## config.mk

```make
export PLATFORM = ihp-sg13g2
export DESIGN_NAME = serial_to_parallel_receiver
export DESIGN_NICKNAME = d
export VERILOG_FILES = /design/src/rtl/serial_to_parallel_receiver.sv
export SDC_FILE = /design/constraint.sdc
export NUM_CORES = 1
export LEC_CHECK = 0
export ABC_AREA = 1
export BUFFER_PORTS_ARGS = -buffer_cell sg13g2_buf_2
export CORE_AREA = 18 18 81 84
export DETAILED_ROUTE_END_ITERATION = 16
export DIE_AREA = 0 0 99 102
export GPL_ROUTABILITY_DRIVEN = 0
export MAX_ROUTING_LAYER = Metal4
export SETUP_SLACK_MARGIN = 0.4
export SLEW_MARGIN = 10
export SYNTH_ARGS = -nofsm -noshare
export SYNTH_HDL_FRONTEND = slang
export SYNTH_SLANG_ARGS = --single-unit
```

## constraint.sdc

```tcl
create_clock -name clk -period 0.8 [get_ports clk]
set_input_delay 0.16 -clock clk [delete_from_list [all_inputs] [get_ports clk]]
set_output_delay 0.16 -clock clk [all_outputs]
set_load 0.05 [all_outputs]
```

## src/rtl/serial_to_parallel_receiver.sv

```systemverilog
// ---------------------------------------------------------------------------
// serial_to_parallel_receiver
//
// Rebuilds WIDTH-bit words from a 1-bit serial stream, one bit per qualified
// rising edge, and hands each finished word to a downstream consumer through
// a valid/ack handshake. A sticky overrun flag records that a finished word
// replaced one the consumer had not yet acknowledged.
//
// Parameters:
//   WIDTH       word length in bits (>= 2)
//   MSB_FIRST   1: first received bit ends up in dataOut[WIDTH-1]
//               0: first received bit ends up in dataOut[0]
//
// Ports:
//   clk          in   system clock, rising edge
//   reset        in   asynchronous active-high reset
//   enable       in   0 freezes the receive path (dataAck still honoured)
//   shiftEnable  in   dataIn carries a valid serial bit this cycle
//   dataIn       in   serial data bit
//   flush        in   synchronous discard of the partial frame
//   dataAck      in   consumer acknowledges the presented word
//   dataOut      out  last completed word
//   dataValid    out  dataOut holds an unacknowledged word
//   busy         out  a partial frame is in progress
//   overrun      out  sticky: a completed word overwrote an unacknowledged one
// ---------------------------------------------------------------------------
module serial_to_parallel_receiver #(
    parameter int unsigned WIDTH     = 6,
    parameter bit          MSB_FIRST = 1'b1
) (
    input  logic             clk,
    input  logic             reset,
    input  logic             enable,
    input  logic             shiftEnable,
    input  logic             dataIn,
    input  logic             flush,
    input  logic             dataAck,
    output logic [WIDTH-1:0] dataOut,
    output logic             dataValid,
    output logic             busy,
    output logic             overrun
);

    localparam int unsigned     CW       = $clog2(WIDTH);
    localparam logic [CW-1:0]   LAST_BIT = CW'(WIDTH - 1);

    logic [WIDTH-1:0] shreg_q,     shreg_d;
    logic [CW-1:0]    bitCount_q,  bitCount_d;
    logic [WIDTH-1:0] dataOut_q,   dataOut_d;
    logic             dataValid_q, dataValid_d;
    logic             overrun_q,   overrun_d;

    logic [WIDTH-1:0] shifted;
    logic             acceptBit;

    // Shift register contents after taking in dataIn; the completed word is
    // captured from this value so the final bit is included in it.
    always_comb begin
        shifted = shreg_q;
        if (MSB_FIRST) begin
            shifted = {shreg_q[WIDTH-2:0], dataIn};
        end else begin
            shifted = {dataIn, shreg_q[WIDTH-1:1]};
        end
    end

    assign acceptBit = enable && shiftEnable && !flush;

    // Next-state logic. The ack clear is evaluated before the completion
    // path so that a word completing in the same cycle as an ack leaves
    // dataValid set without flagging an overrun.
    always_comb begin
        shreg_d     = shreg_q;
        bitCount_d  = bitCount_q;
        dataOut_d   = dataOut_q;
        dataValid_d = dataValid_q;
        overrun_d   = overrun_q;

        if (dataAck && dataValid_q) begin
            dataValid_d = 1'b0;
        end

        // Flush is part of the receive path, so a disabled block ignores it.
        if (enable && flush) begin
            shreg_d    = '0;
            bitCount_d = '0;
        end else if (acceptBit) begin
            shreg_d = shifted;
            if (bitCount_q == LAST_BIT) begin
                bitCount_d  = '0;
                dataOut_d   = shifted;
                dataValid_d = 1'b1;
                if (dataValid_q && !dataAck) begin
                    overrun_d = 1'b1;
                end
            end else begin
                bitCount_d = bitCount_q + CW'(1);
            end
        end
    end

    always_ff @(posedge clk or posedge reset) begin
        if (reset) begin
            shreg_q     <= '0;
            bitCount_q  <= '0;
            dataOut_q   <= '0;
            dataValid_q <= 1'b0;
            overrun_q   <= 1'b0;
        end else begin
            shreg_q     <= shreg_d;
            bitCount_q  <= bitCount_d;
            dataOut_q   <= dataOut_d;
            dataValid_q <= dataValid_d;
            overrun_q   <= overrun_d;
        end
    end

    assign dataOut   = dataOut_q;
    assign dataValid = dataValid_q;
    assign busy      = (bitCount_q != '0);
    assign overrun   = overrun_q;

endmodule

```

## ihp-sg13g2_excerpts/config.mk

```make
# Some lines of ihp-sg13g2/config.mk
# The design's config.mk overrides what is set with ?=.
export DONT_USE_CELLS += \
sg13g2_lgcp_1 \
sg13g2_sighold \
sg13g2_slgcp_1 \
sg13g2_dfrbp_2
export MIN_ROUTING_LAYER    ?= Metal2
export MAX_ROUTING_LAYER    ?= Metal5
```

## ihp-sg13g2_excerpts/tech.lef

```lef
# Some lines of ihp-sg13g2/lef/sg13g2_tech.lef
LAYER Metal2
  TYPE ROUTING ;
  DIRECTION VERTICAL ;
  PITCH 0.48 ;
  WIDTH 0.20 ;
END Metal2
LAYER Metal3
  TYPE ROUTING ;
  DIRECTION HORIZONTAL ;
  PITCH 0.42 ;
  WIDTH 0.20 ;
END Metal3
LAYER Metal4
  TYPE ROUTING ;
  DIRECTION VERTICAL ;
  PITCH 0.48 ;
  WIDTH 0.20 ;
END Metal4
LAYER Metal5
  TYPE ROUTING ;
  DIRECTION HORIZONTAL ;
  PITCH 0.42 ;
  WIDTH 0.20 ;
END Metal5
# Some lines of ihp-sg13g2/lef/sg13g2_stdcell.lef
SITE CoreSite
  CLASS CORE ;
  SIZE 0.48 BY 3.78 ;
END CoreSite
```

## ihp-sg13g2_excerpts/setRC.tcl

```tcl
# Some lines of ihp-sg13g2/setRC.tcl
# Resistance in kohm and capacitance in pF, per um of wire. Final timing uses extracted values instead.
set_layer_rc -layer Metal2 -resistance 2.53519E-03 -capacitance 1.69121E-04
set_layer_rc -layer Metal3 -resistance 1.54329E-03 -capacitance 1.82832E-04
set_layer_rc -layer Metal4 -resistance 6.31424E-04 -capacitance 1.66454E-04
set_layer_rc -layer Metal5 -resistance 6.84051E-04 -capacitance 8.57431E-05
set_wire_rc -signal -resistance 2.07259E-03 -capacitance 1.73072E-04
set_wire_rc -clock -resistance 2.48603E-03 -capacitance 1.44812E-04
```

## ihp-sg13g2_excerpts/cells.lib

```liberty
/* Excerpt of the cell library that the flow read, with its values unchanged. Cells: for some kinds
   of gate, the type with the most instances after synthesis of the first run. Some cells of the
   worst setup path after layout of the first run are included. Some of that path's arcs have their
   delay table, with only the index points near the path's slews and loads. The other tables are
   samples, cut to their first index points. Other cells, attributes and tables are omitted. */
/* ihp-sg13g2/lib/sg13g2_stdcell_typ_1p20V_25C.lib */
library (sg13g2_stdcell_typ_1p20V_25C) {
  delay_model : table_lookup;
  capacitive_load_unit (1,pf);
  leakage_power_unit : "1pW";
  time_unit : "1ns";
  voltage_unit : "1V";
  nom_temperature : 25;
  nom_voltage : 1.2;
  operating_conditions (sg13g2_stdcell_typ_1p20V_25C) {
    process : 1;
    temperature : 25;
    voltage : 1.2;
  }
  power_lut_template (POWER_7x7ds1) {
    variable_1 : input_transition_time;
    variable_2 : total_output_net_capacitance;
  }
  lu_table_template (TIMING_DELAY_7x7ds1) {
    variable_1 : input_net_transition;
    variable_2 : total_output_net_capacitance;
  }
  power_lut_template (passive_POWER_7x1ds1) {
    variable_1 : input_transition_time;
  }
  cell (sg13g2_buf_8) {
    area : 23.5872;
    pin (X) {
      direction : "output";
      function : "A";
      max_capacitance : 2.4;
      timing () {
        related_pin : "A";
        timing_sense : positive_unate;
        timing_type : combinational;
        cell_fall (TIMING_DELAY_7x7ds1) {
          index_1 ("0.0186, 0.0966, 0.174, 0.3294");
          index_2 ("0.001, 0.1872");
          values ( \
            "0.0630408, 0.128584", \
            "0.100198, 0.166951", \
            "0.124937, 0.193854", \
            "0.160674, 0.234479" \
          );
        }
      }
    }
    pin (A) {
      direction : "input";
      capacitance : 0.00856578;
    }
  }
  cell (sg13g2_dfrbpq_1) {
    area : 48.9888;
    cell_leakage_power : 510.516;
    pin (Q) {
      direction : "output";
      function : "IQ";
      max_capacitance : 0.3;
    }
    pin (CLK) {
      direction : "input";
      capacitance : 0.00276968;
      internal_power () {
        rise_power (passive_POWER_7x1ds1) {
          index_1 ("0.0186, 0.0966, 0.174");
          values ( \
            "0.0110468, 0.0106605, 0.0106869" \
          );
        }
      }
    }
    pin (D) {
      direction : "input";
      capacitance : 0.00141962;
    }
    pin (RESET_B) {
      direction : "input";
      capacitance : 0.00508666;
    }
    ff (IQ,IQN) {
      clear : "RESET_B'";
      clocked_on : "CLK";
      next_state : "D";
    }
  }
  cell (sg13g2_dfrbpq_2) {
    area : 50.8032;
    pin (Q) {
      direction : "output";
      function : "IQ";
      max_capacitance : 0.6;
      timing () {
        related_pin : "CLK";
        timing_sense : non_unate;
        timing_type : rising_edge;
        cell_fall (TIMING_DELAY_7x7ds1) {
          index_1 ("0.0186, 0.0966, 0.174");
          index_2 ("0.001, 0.0468");
          values ( \
            "0.166796, 0.229169", \
            "0.204373, 0.266674", \
            "0.229688, 0.291984" \
          );
        }
      }
    }
    pin (CLK) {
      direction : "input";
      capacitance : 0.00277906;
    }
    pin (D) {
      direction : "input";
      capacitance : 0.00142328;
    }
    pin (RESET_B) {
      direction : "input";
      capacitance : 0.00513072;
    }
    ff (IQ,IQN) {
      clear : "RESET_B'";
      clocked_on : "CLK";
      next_state : "D";
    }
  }
  cell (sg13g2_inv_1) {
    area : 5.4432;
    cell_leakage_power : 63.0032;
    pin (Y) {
      direction : "output";
      function : "!(A)";
      max_capacitance : 0.3;
    }
    pin (A) {
      direction : "input";
      capacitance : 0.00286745;
    }
  }
  cell (sg13g2_inv_4) {
    area : 10.8864;
    pin (Y) {
      direction : "output";
      function : "!(A)";
      max_capacitance : 1.2;
      timing () {
        related_pin : "A";
        timing_sense : negative_unate;
        timing_type : combinational;
        cell_rise (TIMING_DELAY_7x7ds1) {
          index_1 ("0.0186, 0.0966, 0.174");
          index_2 ("0.001, 0.0936, 0.156");
          values ( \
            "0.01671, 0.0844096, 0.127816", \
            "0.031066, 0.126824, 0.17191", \
            "0.0379709, 0.16034, 0.210845" \
          );
        }
      }
    }
    pin (A) {
      direction : "input";
      capacitance : 0.0112211;
    }
  }
  cell (sg13g2_nand2_1) {
    area : 7.2576;
    cell_leakage_power : 81.2456;
    pin (Y) {
      direction : "output";
      function : "!(A*B)";
      max_capacitance : 0.3;
      internal_power () {
        related_pin : "B";
        rise_power (POWER_7x7ds1) {
          index_1 ("0.0186, 0.0966");
          index_2 ("0.001, 0.0234");
          values ( \
            "0.00191815, 0.00206323", \
            "0.00176814, 0.00192937" \
          );
        }
      }
    }
    pin (A) {
      direction : "input";
      capacitance : 0.00288593;
    }
    pin (B) {
      direction : "input";
      capacitance : 0.00297812;
    }
  }
  cell (sg13g2_nand3b_1) {
    area : 12.7008;
    pin (Y) {
      direction : "output";
      function : "!(!A_N*B*C)";
      max_capacitance : 0.3;
      timing () {
        related_pin : "B";
        timing_sense : negative_unate;
        timing_type : combinational;
        cell_fall (TIMING_DELAY_7x7ds1) {
          index_1 ("0.0186, 0.0966");
          index_2 ("0.001, 0.0234");
          values ( \
            "0.0562315, 0.19242", \
            "0.0810279, 0.225939" \
          );
        }
      }
    }
    pin (A_N) {
      direction : "input";
      capacitance : 0.00222256;
    }
    pin (B) {
      direction : "input";
      capacitance : 0.00297309;
    }
    pin (C) {
      direction : "input";
      capacitance : 0.00298984;
    }
  }
  cell (sg13g2_o21ai_1) {
    area : 9.072;
    cell_leakage_power : 126.64;
    pin (Y) {
      direction : "output";
      function : "!((A1+A2)*B1)";
      max_capacitance : 0.3;
    }
    pin (A1) {
      direction : "input";
      capacitance : 0.00337155;
    }
    pin (A2) {
      direction : "input";
      capacitance : 0.0033406;
    }
    pin (B1) {
      direction : "input";
      capacitance : 0.00320963;
    }
  }
}
```

======== After elaboration in Yosys (flattened, before gate mapping) ========
Index checks and enable logic that the tools add are counted.
word-level totals
  output and inout port bits .............. 9
  register bits after elaboration ......... 16
  logic and storage cells ................. 28
operators by class
  equality and inequality tests ........... 1
  reductions and logical operators ........ 11
  muxes and demuxes ....................... 9
  $add $sub $neg .......................... 1
  bitwise operators ....................... 1
operator list
  cell                                                           number
  5-bit two-way mux                                              2
  3-bit two-way mux                                              3
  1-bit logical AND                                              5
  1-bit two-way mux                                              4
  4-bit AND reduction                                            1
  3-bit by 1-bit adder with 3-bit output, second input constant  1
  3-bit == test, second input constant                           1
  3-bit AND reduction                                            1
  3-bit nonzero test                                             1
  1-bit logical NOT                                              2
  2-bit nonzero test                                             1
  1-bit inverter                                                 1

======== Depth between registers and ports, before layout ========
Gate-level depths: netlist of the first run.
  depth after elaboration ................. 5
  mapped depth ............................ 5
  mapped depth without buffers ............ 5

======== Worst setup path after synthesis of the first run ========
Ideal clock, no wire load.
  kind .................................... register -> output
  start point ............................. register bitCount_q[0]
  end point ............................... output port busy
  cell stages (with the launch flop) ...... 3
  required time ........................... 0.640 ns
  data arrival time ....................... 0.611 ns
  setup slack ............................. 0.029 ns
  cells stage by stage .................... dfrbpq_1 > inv_1 > nand3b_1
on the way
  word-level cells in the longest chain between the ends .. 1
RTL lines
  item                    RTL line  text
  start, declared         48        logic [CW-1:0] bitCount_q, bitCount_d;
  start signal, assigned  111       bitCount_q <= bitCount_d;
  3-bit nonzero test      120       assign busy = (bitCount_q != '0);
  end, declared           40        output logic busy,
Every way passes these cells.

======== Worst setup path after layout of the first run ========
Ends and elaborated chain as after synthesis.

======== Use of the excerpt's cells after synthesis of the first run ========
instances and area
  cell                          number  total area (um^2)
  nand2_1                       23      166.9
  dfrbpq_1                      16      783.8
  inv_1                         8       43.5
  o21ai_1                       7       63.5
  buf_8                         1       23.6
  nand3b_1                      1       12.7
  types not in the excerpt (8)  21      205.0
  all cells                     77      1,299.1

======== Worst setup path after layout of the first run, arc by arc ========
Loads are pin plus wire capacitance. Wire resistance can move a delay away from a plain table lookup.
launch
  kind .................................... register -> output
  launch clock arrival .................... 0.1822 ns
arcs
  cell      timing arc  edges         wire delay to the input (ns)  input transition (ns)  fanout  output load (pF)  arc delay (ns)  arrival at the output (ns)
  dfrbpq_2  CLK to Q    rise to fall  0.0000                        0.0567                 2       0.0136            0.2022          0.3844
  buf_8     A to X      fall to fall  0.0002                        0.0339                 2       0.0164            0.0758          0.4603
  inv_4     A to Y      fall to rise  0.0001                        0.0221                 2       0.0088            0.0231          0.4836
  nand3b_1  B to Y      rise to fall  0.0001                        0.0170                 1       0.0095            0.1072          0.5908
  buf_8     A to X      fall to fall  0.0001                        0.1016                 1       0.0522            0.1198          0.7107
at the end point
  data arrival time ....................... 0.7115 ns
  required time ........................... 0.6400 ns
  setup slack ............................. -0.0715 ns

==> results of run 1 <==
tightest hold or removal path, cell delays in order:
cell and delay, ns:
buf_2 0.07, nand2_2 0.04, o21ai_1 0.04
registers in the layout (all words and copies together), names as in the netlist:
signal / count
overrun: 1
bitCount_q: 3
dataValid: 1
dataOut: 6
shreg_q: 5
layout by cell type, fill, tap and decap left out:
cell type  Yosys  final
nand3b_1       1      1
nand2_1       23      9
buf_1          0     21
buf_2          0     13
inv_4          0      2
nor2_2         2      2
nand3_1        8      8
buf_8          1     14
dfrbpq_2       0     11
buf_16         0      2
xnor2_1        1      1
inv_1          8      6
o21ai_1        7      7
a21oi_1        1      1
nor2b_1        1      1
nand2b_1       3      3
nand2_2        4     18
buf_4          0      1
dfrbpq_1      16      5
nor2_1         1      1
cell families (layout without fill, tap and decap cells):
group,Yosys count,count (layout),share of synthesized area [%]
AO/OA/AOI/OAI,8,8,5.59
AND/OR/NAND/NOR,43,43,27.8
XOR/XNOR,1,1,1.12
flip-flops,16,16,60.3
buffers and inverters,9,59,5.17
metrics by stage:
step | setup TNS (ns) | power, mW | instance area (um2)
global placement | 0 | 1.39 | 1540
floorplan | 0 | 1.33 | 1350
finish | -0.362 | 1.84 | 2060
CTS | -0.123 | 1.82 | 1950
detailed placement | 0 | 1.40 | 1540
global route | -0.743 | 1.90 | 2060
report_power, final:
part	switching (mW)	internal, mW	total [mW]
Sequential	0.0312	1.15	1.19
Combinational	0.153	0.183	0.336
Clock	0.176	0.138	0.314
Total	0.361	1.47	1.84
worst min path at each step:
stage	startpoint	to	slack, ns	cells past startpoint
6_report	dataIn	shreg_q[0]	0.17	3
3_3_place_gp	overrun	overrun	0.28	1
3_5_place_dp	dataOut[4]	dataOut[4]	0.28	2
2_1_floorplan	dataIn	shreg_q[0]	0.25	2
5_1_grt	dataIn	shreg_q[0]	0.17	3
4_1_cts	dataIn	shreg_q[0]	0.17	3
metal layers:
layer | global-route usage, % | part of all wire [%] | wire, um
Metal5 | - | 0 | 0
Metal4 | 0 | 3.6 | 91
Metal3 | 5.24 | 36 | 917
Metal2 | 9.78 | 60 | 1530
repair_timing:
action,4_1_cts,5_1_grt
pin swaps,12,10
endpoints found under the setup margin,25,28
hold buffers,0,0
setup buffers,13,7
gates resized for setup,36,8
area by class of cell:
type                    count  area (um2)  area share, %
inverters                   8        54.4           2.64
repair buffers             45         653           31.7
multi-input cells          52         499           24.2
flip-flops and latches     16         804           39.0
clock buffers               6        52.6           2.55
==> flow_summary.ini, run 1 <==
[run_status]
status = finished with violations
violations = negative setup slack

[drt]
drt_iter0_drc = 46
dr.pass1.iters = 4
vias_per_cell = 5.14
wl_per_cell_um = 20.0
vias = 653
wl_um = 2540
ant_nets = 0
drc = 0

[synth]
synthesis.area_um2 = 1300
yosysUniqueCellTypes = 14
syn_inst = 77
yosys-top-cells-area = dfrbpq_1, nand2_1, nand3_1, o21ai_1, inv_1
synth_area_leader_cell = dfrbpq_1
syn_area_per_cell_um2 = 16.9
ys_ff_latch = 16
synth-seq-area-share_pct = 60.3
synth_nets = 84
ys_warn_count = 1
synth_common_cells = nand2_1, dfrbpq_1, inv_1, nand3_1, o21ai_1
ys.flop_type = dfrbpq_1
synth_top_area_share_pct = 60.3
yosys.cell_count.top_type = nand2_1

[timing]
finalClockSkew_ns = 0.00969
final-hold-violation-count = 0
slew_headroom_pct = 94.4
setup_viol = 10
rsz0062_at_grt = true
worst_hold_slack_ns = 0.167
fmax_mhz = 1150
worst_pin_slew_ns = 0.141
layout_setup_ws_ns = -0.0715
min_period_over_period_pct = 109
min_period_ns = 0.871
drv_fanout = 0
final_max_slew_viol_count = 0

[die]
ios = 16
die_h_um = 102
initial_core_util_pct = 32.4
die_w_um = 99
die_area_um2 = 10100
core_area_um2 = 4010
num_rows = 17
tapCellCount = 0

[final_layout]
drive_above_1_share_pct = 49.6
fin_cells = 127
fillCellCount = 232
area_delta_synth_final_pct = 58.8
diodes = 0
nNetsFinal = 135
final_util_pct = 51.4

[clock_network]
cts_tree = done
clockRootBuffer = buf_2
clk_path_buf_depth = 2
cts_max_level = 2
clk_latency_ns = 0.18
clkTransAtPathRegs_ns = 0.06
cts_sinks = 16
cts_made_buffers = 5

[critical_path]
slowest_stage = dfrbpq_2
arrival_ns = 0.71
crit_path_end = busy
critical_path_class = reg2out
cp_cell_sequence = buf_8 > inv_4 > nand3b_1 > buf_8
cp_common_cell = buf_8
slowest_delay_ns = 0.20
regToRegSetupSlack_ns = -0.06
path_buf_inv = 3
cp-end-kind = output pin
critPathTopFamily = buffers and inverters
critPathLaunch = bitCount_q[0]
crit_cells = 4
required_ns = 0.64
reg2reg_to = bitCount_q[1]
path_max_fanout = 2
reg2reg_depth = 8
critPathLaunchType = flop
r2r_start = bitCount_q[0]

[placement]
place_ws_ns = 0.0166
dp_hpwl_um = 1660
place_inst = 101
io_buffers = 15

[global_routing]
antenna_found_initial = 0
grtUsageTotal_pct = 5.03
grt_max_degree = 9
grt_pass1_wl_um = 3940
grt-ovfl-total = 0
grt_pass1_vias = 672

[hold_path]
hold_path.class = in2reg

[power_and_ir_drop]
p_leak_nw = 139
power.density_nw_per_um2 = 890
vdd_drop_max_mv = 7.46

[job]
cap_violations = 0
(Power assumes the default switching activity.)
==> inputs of run 2 (changes only) <==
- CTS_BUF_LIST: unset -> sg13g2_buf_8
==> flow_summary.ini, run 2 (synthesis results as in run 1) <==
[final_layout]
final_util_pct = 53.2
fin_cells = 127
layout_commonest_cell = buf_1
most-common-layout-cells = buf_1, nand2_2, buf_8, dfrbpq_2
fillCellCount = 233
nNetsFinal = 135
diodes = 0
largest_reg_flops = 6
area_delta_synth_final_pct = 64.2
drive_above_1_share_pct = 48.8

[global_routing]
grt_max_degree = 9
grt_pass1_vias = 681
grt_pass1_wl_um = 3930
antenna_found_initial = 0
grtUsageTotal_pct = 5.07
grt-ovfl-total = 0

[hold_path]
holdPathStages = 3
hold_path.class = in2reg
worstHoldStart = dataIn
hold_end = shreg_q[0]

[timing]
min_period_over_period_pct = 101
final_max_slew_viol_count = 0
fmax_mhz = 1240
finalSetupTns_ns = -0.00686
final-hold-violation-count = 0
min_period_ns = 0.807
worst_pin_slew_ns = 0.134
slew_headroom_pct = 94.7
rsz0062_at_grt = true
drv_fanout = 0
setup_viol = 2
finalClockSkew_ns = 0.00187
layout_setup_ws_ns = -0.00680

[die]
num_rows = 17
die_h_um = 102
initial_core_util_pct = 32.4
die_area_um2 = 10100
tapCellCount = 0
core_area_um2 = 4010
ios = 16
die_w_um = 99

[placement]
place_inst = 101
dp_hpwl_um = 1660
io_buffers = 15

[run_status]
violations = negative setup slack
status = finished with violations

[critical_path]
regToRegSetupSlack_ns = 0
path_max_fanout = 2
slowest_delay_ns = 0.19
required_ns = 0.64
critPathLaunch = bitCount_q[0]
cp_cell_sequence = buf_8 > inv_4 > nand3b_1 > buf_8
critical_path_class = reg2out
reg2reg_to = dataOut[1]
slowest_stage = dfrbpq_2
r2r_start = bitCount_q[0]
cp_common_cell = buf_8
critPathLaunchType = flop
arrival_ns = 0.65
reg2reg_depth = 6
cp-end-kind = output pin

[clock_network]
clockRootBuffer = buf_8
clk_path_buf_depth = 2
cts_made_buffers = 5
cts_tree = done
cts_max_level = 2
cts_sinks = 16
clkTransAtPathRegs_ns = 0.02
clk_latency_ns = 0.14
cts_hold_buf = 0

[power_and_ir_drop]
clkPwrFrac_pct = 31.0
seq_power_share_pct = 54.3
vdd_drop_max_mv = 8.26
p_sw_mw = 0.399
p_sw_share_pct = 18.1
internal_power_mw = 1.80
p_leak_nw = 136
power.density_nw_per_um2 = 1030
power_frac_comb_pct = 14.8

[drt]
vias = 648
drt_iter0_drc = 40
wl_per_cell_um = 19.4
vias_per_cell = 5.10
dr.pass1.iters = 4
ant_nets = 0
drc = 0
wl_um = 2460

[job]
cap_violations = 0
[run 2: how the worst max path moves through the flow]
stage	to	slack, ns	depth (start not counted)
detailed placement	shreg_q[2]	0.02	6
global route	dataOut[2]	-0.05	7
floorplan	busy	0.06	2
CTS	busy	-0.02	4
finish	busy	-0.007	4
global placement	shreg_q[0]	0.03	6
[run 2: final cells by class]
type	count	area (um2)	area share (%)
timing repair buffer	45	650	30.4
clock buffer	5	118	5.53
sequential	16	804	37.7
clock inverter	1	5.44	0.255
inverter	8	54.4	2.55
multi-input combinational	52	503	23.6
[run 2: through the flow]
stage | cell area [um2] | power, mW | hold WS, ns | worst slack [ns]
floorplan | 1350 | 1.33 | 0.253 | 0.0604
global placement | 1540 | 1.39 | 0.277 | 0.0315
finish | 2130 | 2.20 | 0.215 | -0.00680
detailed placement | 1540 | 1.40 | 0.280 | 0.0166
global route | 2130 | 2.28 | 0.227 | -0.0464
CTS | 2030 | 2.20 | 0.212 | -0.0166
[run 2: worst max-delay path: cells and delay by family, from the launching register on]
| kind | cells | cell delay [ns] |
|---|---|---|
| AND/OR/NAND/NOR | 1 | 0.11 |
| flip-flops | 1 | 0.19 |
| buffers and inverters | 3 | 0.22 |
[run 2: layer usage]
layer / wire length [um] / up-vias / track usage [%]
Metal1: - / 360 / -
Metal2: 1530 / 284 / 9.73
Metal3: 931 / 4 / 5.39
Metal4: 2 / 0 / 0
Metal5: 0 / - / -
[run 2: power by group through the flow]
| stage | Clock, mW | Sequential [mW] | Combinational [mW] |
|---|---|---|---|
| 3_5_place_dp | 0 | 1.20 | 0.200 |
| 2_1_floorplan | 0 | 1.22 | 0.112 |
| 3_3_place_gp | 0 | 1.20 | 0.199 |
| 6_report | 0.681 | 1.19 | 0.325 |
| 5_1_grt | 0.736 | 1.20 | 0.346 |
| 4_1_cts | 0.699 | 1.19 | 0.309 |
[run 2: timing repair]
action / CTS / global route
endpoints found under the setup margin: 31 / 29
endpoints found under the hold margin: 0 / 0
gates resized for setup: 38 / 6
setup buffers: 14 / 6
pin swaps: 13 / 9
gates cloned: 0 / 0
